===== config.mk =====
export PLATFORM = ihp-sg13g2
export DESIGN_NAME = axi_write_arbiter_flat
export DESIGN_NICKNAME = d
export VERILOG_FILES = /design/src/rtl/axi_arb_pkg.sv /design/src/rtl/axi_write_arbiter_if.sv /design/src/rtl/rr_pick.sv /design/src/rtl/axi_write_arbiter.sv /design/src/flat_wrapper.sv
export SDC_FILE = /design/constraint.sdc
export NUM_CORES = 1
export LEC_CHECK = 0
export BUFFER_PORTS_ARGS = -buffer_cell sg13g2_buf_2
export CAP_MARGIN = 20
export CORE_ASPECT_RATIO = 1.25
export CORE_MARGIN = 22
export CORE_UTILIZATION = 40
export DETAILED_ROUTE_END_ITERATION = 6
export PLACE_DENSITY = 0.72
export SLEW_MARGIN = 20
export SYNTH_ARGS = -nofsm -noshare
export SYNTH_HDL_FRONTEND = slang
export SYNTH_SLANG_ARGS = --single-unit

===== constraint.sdc =====
create_clock -name clk_domain_a -period 1.7 [get_ports clk_domain_a]
set_clock_uncertainty 0.15 [all_clocks]
set_input_delay 0.085 -clock clk_domain_a [delete_from_list [all_inputs] [get_ports clk_domain_a]]
set_output_delay 0.085 -clock clk_domain_a [all_outputs]
set_load 0.02 [all_outputs]

===== src/rtl/axi_arb_pkg.sv =====
// Shared types and helpers for the AXI write arbiter: FSM encoding, watchdog width,
// grant-index width and ring-wrap arithmetic used by the round-robin picker.
package axi_arb_pkg;

    typedef enum logic [1:0] {
        IDLE  = 2'd0,
        ISSUE = 2'd1,
        DONE  = 2'd2
    } arb_state_t;

    localparam int WDOG_W = 16;

    // A single requester still needs a 1-bit grant index.
    function automatic int grant_w(input int n);
        return (n <= 1) ? 1 : $clog2(n);
    endfunction

    function automatic int wrap_idx(input int base, input int off, input int n);
        return (base + off) % n;
    endfunction

endpackage


===== src/rtl/axi_write_arbiter_if.sv =====
// Requester-side and downstream AXI-like write signals of the arbiter, bundled.
// master = arbiter side (drives AW/W and acks), slave = environment side.
interface axi_write_arbiter_if #(
    parameter int NUM_REQ    = 4,
    parameter int DATA_WIDTH = 32,
    parameter int ADDR_WIDTH = 16
);
    import axi_arb_pkg::*;

    localparam int GRANT_W = grant_w(NUM_REQ);
    localparam int STRB_W  = DATA_WIDTH / 8;

    logic [NUM_REQ-1:0]            req_valid;
    logic [NUM_REQ*ADDR_WIDTH-1:0] req_addr;
    logic [NUM_REQ*DATA_WIDTH-1:0] req_data;
    logic [NUM_REQ*STRB_W-1:0]     req_strb;
    logic [NUM_REQ-1:0]            req_ack;

    logic                          axi_awvalid;
    logic [ADDR_WIDTH-1:0]         axi_awaddr;
    logic                          axi_awready;
    logic                          axi_wvalid;
    logic [DATA_WIDTH-1:0]         axi_wdata;
    logic [STRB_W-1:0]             axi_wstrb;
    logic                          axi_wready;

    logic [GRANT_W-1:0]            grant_id;
    logic                          busy;
    logic                          timeout_err;

    modport master (
        input  req_valid, req_addr, req_data, req_strb, axi_awready, axi_wready,
        output req_ack, axi_awvalid, axi_awaddr, axi_wvalid, axi_wdata, axi_wstrb,
        output grant_id, busy, timeout_err
    );

    modport slave (
        output req_valid, req_addr, req_data, req_strb, axi_awready, axi_wready,
        input  req_ack, axi_awvalid, axi_awaddr, axi_wvalid, axi_wdata, axi_wstrb,
        input  grant_id, busy, timeout_err
    );

endinterface


===== src/rtl/rr_pick.sv =====
// Combinational round-robin picker: first set request searching upward from last_grant+1 with wrap.
// Zero latency; no handshake, pure function of its inputs.
module rr_pick
    import axi_arb_pkg::*;
#(
    parameter int NUM_REQ = 4,
    parameter int GW      = grant_w(NUM_REQ)
) (
    input  logic [NUM_REQ-1:0] req,
    input  logic [GW-1:0]      last_grant,
    output logic               found,
    output logic [GW-1:0]      index
);

    always_comb begin
        found = 1'b0;
        index = '0;
        // Offsets 1..NUM_REQ visit every requester once, last_grant itself last.
        for (int off = 1; off <= NUM_REQ; off++) begin
            if (!found && req[GW'(wrap_idx(int'(last_grant), off, NUM_REQ))]) begin
                found = 1'b1;
                index = GW'(wrap_idx(int'(last_grant), off, NUM_REQ));
            end
        end
    end

endmodule


===== src/rtl/axi_write_arbiter.sv =====
// Round-robin arbiter sharing one AW+W write port; payload captured at grant, one-cycle ack.
// Grant->valids 1 cycle, >=3 cycles per transfer; AW/W wait independently on their readys.
module axi_write_arbiter
    import axi_arb_pkg::*;
#(
    parameter int NUM_REQ        = 4,
    parameter int DATA_WIDTH     = 32,
    parameter int ADDR_WIDTH     = 16,
    parameter int TIMEOUT_CYCLES = 255
) (
    input  logic               clk_domain_a,
    input  logic               rst_n,
    axi_write_arbiter_if.master bus
);

    localparam int GW     = grant_w(NUM_REQ);
    localparam int STRB_W = DATA_WIDTH / 8;
    localparam logic [WDOG_W-1:0] WDOG_LAST = WDOG_W'(TIMEOUT_CYCLES - 1);
    localparam logic [GW-1:0]     GRANT_RST = GW'(NUM_REQ - 1);

    typedef struct packed {
        logic [ADDR_WIDTH-1:0] addr;
        logic [DATA_WIDTH-1:0] data;
        logic [STRB_W-1:0]     strb;
    } wr_t;

    arb_state_t        state;
    arb_state_t        state_nxt;
    logic [GW-1:0]     last_grant;
    logic [GW-1:0]     grant_q;
    wr_t               hold_q;
    wr_t               pick_wr;
    logic              aw_pend;
    logic              w_pend;
    logic              aw_done_now;
    logic              w_done_now;
    logic [WDOG_W-1:0] wdog_cnt;
    logic              timeout_q;
    logic              pick_found;
    logic [GW-1:0]     pick_idx;

    rr_pick #(
        .NUM_REQ (NUM_REQ),
        .GW      (GW)
    ) u_pick (
        .req        (bus.req_valid),
        .last_grant (last_grant),
        .found      (pick_found),
        .index      (pick_idx)
    );

    always_comb begin
        pick_wr = '0;
        for (int i = 0; i < NUM_REQ; i++) begin
            if (pick_idx == GW'(i)) begin
                pick_wr.addr = bus.req_addr[i*ADDR_WIDTH +: ADDR_WIDTH];
                pick_wr.data = bus.req_data[i*DATA_WIDTH +: DATA_WIDTH];
                pick_wr.strb = bus.req_strb[i*STRB_W +: STRB_W];
            end
        end
    end

    // A channel counts as finished if it already handshook or handshakes this cycle.
    assign aw_done_now = !aw_pend || bus.axi_awready;
    assign w_done_now  = !w_pend  || bus.axi_wready;

    always_ff @(posedge clk_domain_a or negedge rst_n) begin
        if (!rst_n) begin
            state <= IDLE;
        end else begin
            state <= state_nxt;
        end
    end

    always_comb begin
        state_nxt   = state;
        bus.req_ack = '0;
        unique case (state)
            IDLE: begin
                if (pick_found) begin
                    state_nxt = ISSUE;
                end
            end
            ISSUE: begin
                if (aw_done_now && w_done_now) begin
                    state_nxt = DONE;
                end
            end
            DONE: begin
                bus.req_ack[grant_q] = 1'b1;
                state_nxt            = IDLE;
            end
            default: begin
                state_nxt = IDLE;
            end
        endcase
    end

    always_ff @(posedge clk_domain_a or negedge rst_n) begin
        if (!rst_n) begin
            last_grant <= GRANT_RST;
            grant_q    <= '0;
            hold_q     <= '0;
            aw_pend    <= 1'b0;
            w_pend     <= 1'b0;
            wdog_cnt   <= '0;
            timeout_q  <= 1'b0;
        end else begin
            unique case (state)
                IDLE: begin
                    if (pick_found) begin
                        hold_q   <= pick_wr;
                        grant_q  <= pick_idx;
                        aw_pend  <= 1'b1;
                        w_pend   <= 1'b1;
                        wdog_cnt <= '0;
                    end
                end
                ISSUE: begin
                    if (aw_pend && bus.axi_awready) begin
                        aw_pend <= 1'b0;
                    end
                    if (w_pend && bus.axi_wready) begin
                        w_pend <= 1'b0;
                    end
                    if (wdog_cnt != '1) begin
                        wdog_cnt <= wdog_cnt + 1'b1;
                    end
                    // Sticky: the counter reaching TIMEOUT_CYCLES on this edge raises the flag.
                    if (wdog_cnt >= WDOG_LAST) begin
                        timeout_q <= 1'b1;
                    end
                end
                DONE: begin
                    last_grant <= grant_q;
                end
                default: begin
                    aw_pend <= 1'b0;
                    w_pend  <= 1'b0;
                end
            endcase
        end
    end

    assign bus.axi_awvalid = aw_pend;
    assign bus.axi_wvalid  = w_pend;
    assign bus.axi_awaddr  = hold_q.addr;
    assign bus.axi_wdata   = hold_q.data;
    assign bus.axi_wstrb   = hold_q.strb;
    assign bus.grant_id    = grant_q;
    assign bus.busy        = (state != IDLE);
    assign bus.timeout_err = timeout_q;

endmodule


===== src/flat_wrapper.sv =====
// flat-port wrapper written by rule: the top's interface ports become plain ports
module axi_write_arbiter_flat import axi_arb_pkg::*;
#(
    parameter int NUM_REQ        = 4,
    parameter int DATA_WIDTH     = 32,
    parameter int ADDR_WIDTH     = 16,
    parameter int TIMEOUT_CYCLES = 255
)
  (clk_domain_a, rst_n, bus_req_valid, bus_req_addr, bus_req_data, bus_req_strb, bus_axi_awready, bus_axi_wready, bus_req_ack, bus_axi_awvalid, bus_axi_awaddr, bus_axi_wvalid, bus_axi_wdata, bus_axi_wstrb, bus_grant_id, bus_busy, bus_timeout_err);
  axi_write_arbiter_if #(.NUM_REQ(NUM_REQ), .DATA_WIDTH(DATA_WIDTH), .ADDR_WIDTH(ADDR_WIDTH)) bus_i ();
  input  logic clk_domain_a;
  input  logic rst_n;
  input wire logic [$bits(bus_i.req_valid)-1:0] bus_req_valid;
  input wire logic [$bits(bus_i.req_addr)-1:0] bus_req_addr;
  input wire logic [$bits(bus_i.req_data)-1:0] bus_req_data;
  input wire logic [$bits(bus_i.req_strb)-1:0] bus_req_strb;
  input wire logic [$bits(bus_i.axi_awready)-1:0] bus_axi_awready;
  input wire logic [$bits(bus_i.axi_wready)-1:0] bus_axi_wready;
  output wire logic [$bits(bus_i.req_ack)-1:0] bus_req_ack;
  output wire logic [$bits(bus_i.axi_awvalid)-1:0] bus_axi_awvalid;
  output wire logic [$bits(bus_i.axi_awaddr)-1:0] bus_axi_awaddr;
  output wire logic [$bits(bus_i.axi_wvalid)-1:0] bus_axi_wvalid;
  output wire logic [$bits(bus_i.axi_wdata)-1:0] bus_axi_wdata;
  output wire logic [$bits(bus_i.axi_wstrb)-1:0] bus_axi_wstrb;
  output wire logic [$bits(bus_i.grant_id)-1:0] bus_grant_id;
  output wire logic [$bits(bus_i.busy)-1:0] bus_busy;
  output wire logic [$bits(bus_i.timeout_err)-1:0] bus_timeout_err;
  assign bus_i.req_valid = bus_req_valid;
  assign bus_i.req_addr = bus_req_addr;
  assign bus_i.req_data = bus_req_data;
  assign bus_i.req_strb = bus_req_strb;
  assign bus_i.axi_awready = bus_axi_awready;
  assign bus_i.axi_wready = bus_axi_wready;
  assign bus_req_ack = bus_i.req_ack;
  assign bus_axi_awvalid = bus_i.axi_awvalid;
  assign bus_axi_awaddr = bus_i.axi_awaddr;
  assign bus_axi_wvalid = bus_i.axi_wvalid;
  assign bus_axi_wdata = bus_i.axi_wdata;
  assign bus_axi_wstrb = bus_i.axi_wstrb;
  assign bus_grant_id = bus_i.grant_id;
  assign bus_busy = bus_i.busy;
  assign bus_timeout_err = bus_i.timeout_err;
  axi_write_arbiter #(.NUM_REQ(NUM_REQ), .DATA_WIDTH(DATA_WIDTH), .ADDR_WIDTH(ADDR_WIDTH), .TIMEOUT_CYCLES(TIMEOUT_CYCLES)) u_core (.clk_domain_a(clk_domain_a), .rst_n(rst_n), .bus(bus_i));
endmodule

==> results.md <==
Die:
- For this design the top-level I/O count stands at 278.
- The die is 215 um tall.
- The starting density of the core is 40.3%.
- The floorplan has 45 rows.
- The floorplan step set the die width to 181 um.
- The number of well taps is 0.
- The core region is 23200 um^2.
- The die area is 38900 um^2.

Clock network:
- The clock network latency to the later pin of the worst-skew pair is 0.30 ns.
- TritonCTS built the clock tree.
- In this run the clock root is driven by a sg13g2_buf_8.
- Clock-pin slew was measured on the worst setup and hold paths at 0.03 ns.
- The number of clock buffers added by TritonCTS is 17.
- The count of clock tree sinks is 77.
- CTS built an H-tree with a depth of 4.
- Buffers added to address setup during post-CTS repair amount to 0.
- The maximum clock insertion buffer count is 2.

STA:
- The max-slew violation count is 0.
- The final period demand of the worst path is 1.71 ns.
- Based on the critical path, the design can be clocked at up to 585 MHz.
- The actual slew at the worst max-slew pin is 0.269 ns.
- The setup-violating endpoint count in the final report is 1.
- The worst setup margin is -0.00895 ns.
- Across all hold checks on the routed design, the worst slack comes to -0.00391 ns.
- The ratio of final minimum period to clock period is 101%.
- The max-fanout violation count was 1.
- The hold violation count in the final report is 3.
- In this run the tightest slew margin relative to its limit is 89.3%.

Worst setup path:
- At the worst endpoint, the arrival time is 1.67 ns.
- The critical path is of the reg -> reg type.
- The worst setup path is captured at a flop.
- The critical path launch point type is a flop.
- Along the worst path, the maximum fanout reaches 8.
- The startpoint identified for the worst register-to-register timing path is u_core.last_grant[1].
- The worst setup path startpoint is u_core.last_grant[1].
- The required time of the critical path is 1.66 ns.

Cells and area:
- In the layout the commonest cells are 294 x sg13g2_buf_2, 206 x sg13g2_dlygate4sd3_1, 115 x sg13g2_a22oi_1.
- Summing all multi-input logic gate instances after layout gives 4680 um^2.
- The layout overhead on the synthesized area is 74.4%.
- The count of fill cells added during filler insertion is 918.
- The total area of sequential cells is 3770 um^2.
- The number of antenna diodes in the final layout is 0.
- The most frequent standard cell in the layout excluding fill and tap cells is sg13g2_buf_2.
- At the end of the flow, the number of nets in the layout was 1367.
- The post-route netlist has 28.1% of its cells at a drive strength greater than 1.

Pwr:
- The overall power consumption is 10.4 mW.
- Dividing total power by cell area gives a power density of 637 nW/um^2.
- The clock network is responsible for 19.3% of the overall power.
- Across the VDD grid, the largest voltage drop is 10.4 mV.
- The net load switching power is 3.52 mW.
- The internal power contribution is 6.87 mW.
- Combinational logic is responsible for 44.1% of the overall power.
- Net switching is 33.9% of the power.
- The sequential cell fraction of total power is 36.6%.
- The cell leakage power is 628 nW.

Outcome:
- The flow ran to the end, but the final reports show violations.
- The checks that failed: hold timing, fanout limit, setup timing.

Synth:
- For this run, the number of Yosys warnings is 1.
- The post-synthesis register bit count is 77.
- The cell count after synthesis came out at 586.
- After synthesis, flip-flops and latches occupy 40.3% of the total area.
- Ranked by total cell area, the synthesized netlist is headed by sg13g2_dfrbpq_1 40%, sg13g2_and3_1 14%, sg13g2_a22oi_1 13%, sg13g2_a221oi_1 8.1%, sg13g2_nor2_1 4.7%.
- The per-instance average area after synthesis is 16.0 um^2.
- The cell area after synthesis is 9360 um^2.
- In this run the biggest area consumer among cell types represents 40.3% of the synthesized area.
- Synthesis instantiated 29 different standard cells from the library.
- The number of nets in the synthesized netlist is 802.
- The cell taking the most area after synthesis is sg13g2_dfrbpq_1.

Drt:
- After the first detailed-routing iteration, the DRC count stood at 764.
- The detail route stage leaves a number of antenna-violating nets equal to 0.
- The routed length per instance is 36.2 um.
- Wires add up to 41.7 mm.
- The routed length on Metal3 is 16.3 mm.
- Before antenna repair, the detailed router went through 5 iterations.
- The residual DRC count is 0.
- The count of vias placed by the detailed router is 8003.
- For this block, wires on Metal2 add up to 18.9 mm.
- Dividing the detail-routed via count by the number of cells gives 6.95.
- In the detailed route, the total length drawn on Metal4 is 6.21 mm.

Flow run:
- The max-cap check violation count is 0.

GRT:
- The leftover overflow at the end of global routing is 0.
- Entering global routing, the biggest net connects 17 pins.
- The global router's overall resource usage is 13.3%.
- The number of antenna violations at the first check in global routing came to 0.
- The first global-routing pass estimated 56.9 mm of wire.
- The via count of the first global-routing pass is 7496.

Min path:
- The source of the worst hold timing path is bus_req_data[90].
- The min-delay analysis places its worst path in the category in -> reg.

Placement:
- Detailed placement ended at an HPWL of 25.0 mm.
- Port buffering added 277 buffers.
- The congestion estimate from routability-driven global placement came to 0.623.
[flip-flops by register name, indices dropped and copies added (netlist names), 2 cells and up]
signal and count:
u_core.bus.axi_wdata 32, u_core.bus.axi_awaddr 16, u_core.wdog_cnt 16, u_core.bus.axi_wstrb 4
u_core.bus.grant_id 2, u_core.last_grant 2, u_core.state 2
[worst paths after layout]
kind                                            end  slack [ns]  depth (start not counted)
min in group asynchronous  u_core.bus.axi_wdata[20]        0.25                          2
max in group asynchronous       u_core.wdog_cnt[12]        0.62                          4
setup reg to reg           u_core.bus.axi_wdata[20]      -0.009                          8
hold / removal             u_core.bus.axi_wdata[26]      -0.004                          4
hold reg to reg              u_core.bus.timeout_err        0.13                          1
setup / recovery           u_core.bus.axi_wdata[20]      -0.009                          8
[stage by stage]
stage               area, um^2  std cells  setup TNS [ns]  utilization (%)  setup WS (ns)
floorplan                 9360        586               0                -          0.413
detailed placement       12200        926               0             52.5          0.187
CTS                      16100       1136               0             69.2          0.175
global route             16300       1152         -0.0997             70.4        -0.0997
global placement         12200        926               0             52.5          0.249
finish                   16300       1152        -0.00895             70.4       -0.00895
[area by class of cell]
class / instances / share of cell area [%]
timing repair buffer: 619 / 43.0
multi-input combinational: 423 / 28.7
sequential: 77 / 23.1
clock buffer: 17 / 4.59
inverter: 13 / 0.434
clock inverter: 3 / 0.100
[logic make-up (layout without fill, tap and decap cells)]
kind of cell / Yosys count / in the layout / share of synthesized area, %
muxes: 4 / 4 / 0.776
and+or+nand+nor: 227 / 227 / 25.2
buffers and inverters: 86 / 652 / 9.62
AOI/OAI and AO/OA: 191 / 191 / 23.9
DFF: 77 / 77 / 40.3
xor gates and xnor gates: 1 / 1 / 0.155
[metal layers]
| layer | track usage (%) | vias up | part of all wire (%) |
|---|---|---|---|
| Metal1 | - | 3456 | - |
| Metal2 | 34.1 | 3680 | 45 |
| Metal3 | 18.8 | 835 | 39 |
| Metal4 | 3.01 | 32 | 15 |
| Metal5 | 0 | - | 0.51 |
[power groups by stage]
stage	Combinational (mW)	Sequential, mW	Clock, mW
after floorplan	2.26	4.08	0
after global placement	3.92	3.78	0
after detailed placement	3.97	3.79	0
after CTS	4.24	3.78	2.03
after global routing	4.88	3.85	2.11
final	4.58	3.80	2.01
[worst max-delay path, stage by stage (launching register included)]
cell             delay [ns]
sg13g2_dfrbpq_1        0.20
sg13g2_nand2b_1        0.10
sg13g2_a21oi_1         0.08
sg13g2_o21ai_1         0.16
sg13g2_buf_8           0.14
sg13g2_buf_2           0.10
sg13g2_buf_1           0.19
sg13g2_a22oi_1         0.15
sg13g2_a221oi_1        0.26
[timing repair]
| item | CTS | global route |
|---|---|---|
| endpoints found under the hold margin | 60 | 16 |
| hold buffers | 190 | 16 |
| endpoints found under the setup margin | 0 | 1 |
| gates resized for setup | 0 | 1 |
[synthesized netlist by cell type]
master	number
sg13g2_a21o_1	4
sg13g2_a21oi_1	7
sg13g2_a221oi_1	52
sg13g2_a22oi_1	115
sg13g2_and2_1	5
sg13g2_and3_1	104
sg13g2_buf_1	17
sg13g2_buf_16	1
sg13g2_buf_2	42
sg13g2_buf_4	3
sg13g2_buf_8	10
sg13g2_dfrbpq_1	77
sg13g2_inv_1	13
sg13g2_mux2_1	4
sg13g2_nand2_1	20
sg13g2_nand2b_1	6
sg13g2_nand3_1	6
sg13g2_nand3b_1	1
sg13g2_nand4_1	5
sg13g2_nor2_1	60
sg13g2_nor2b_1	4
sg13g2_nor3_1	2
sg13g2_nor4_1	3
sg13g2_nor4_2	3
sg13g2_o21ai_1	13
sg13g2_or2_1	6
sg13g2_or3_1	1
sg13g2_or4_1	1
sg13g2_xor2_1	1
Note: power is estimated with default switching activity, not from simulation.
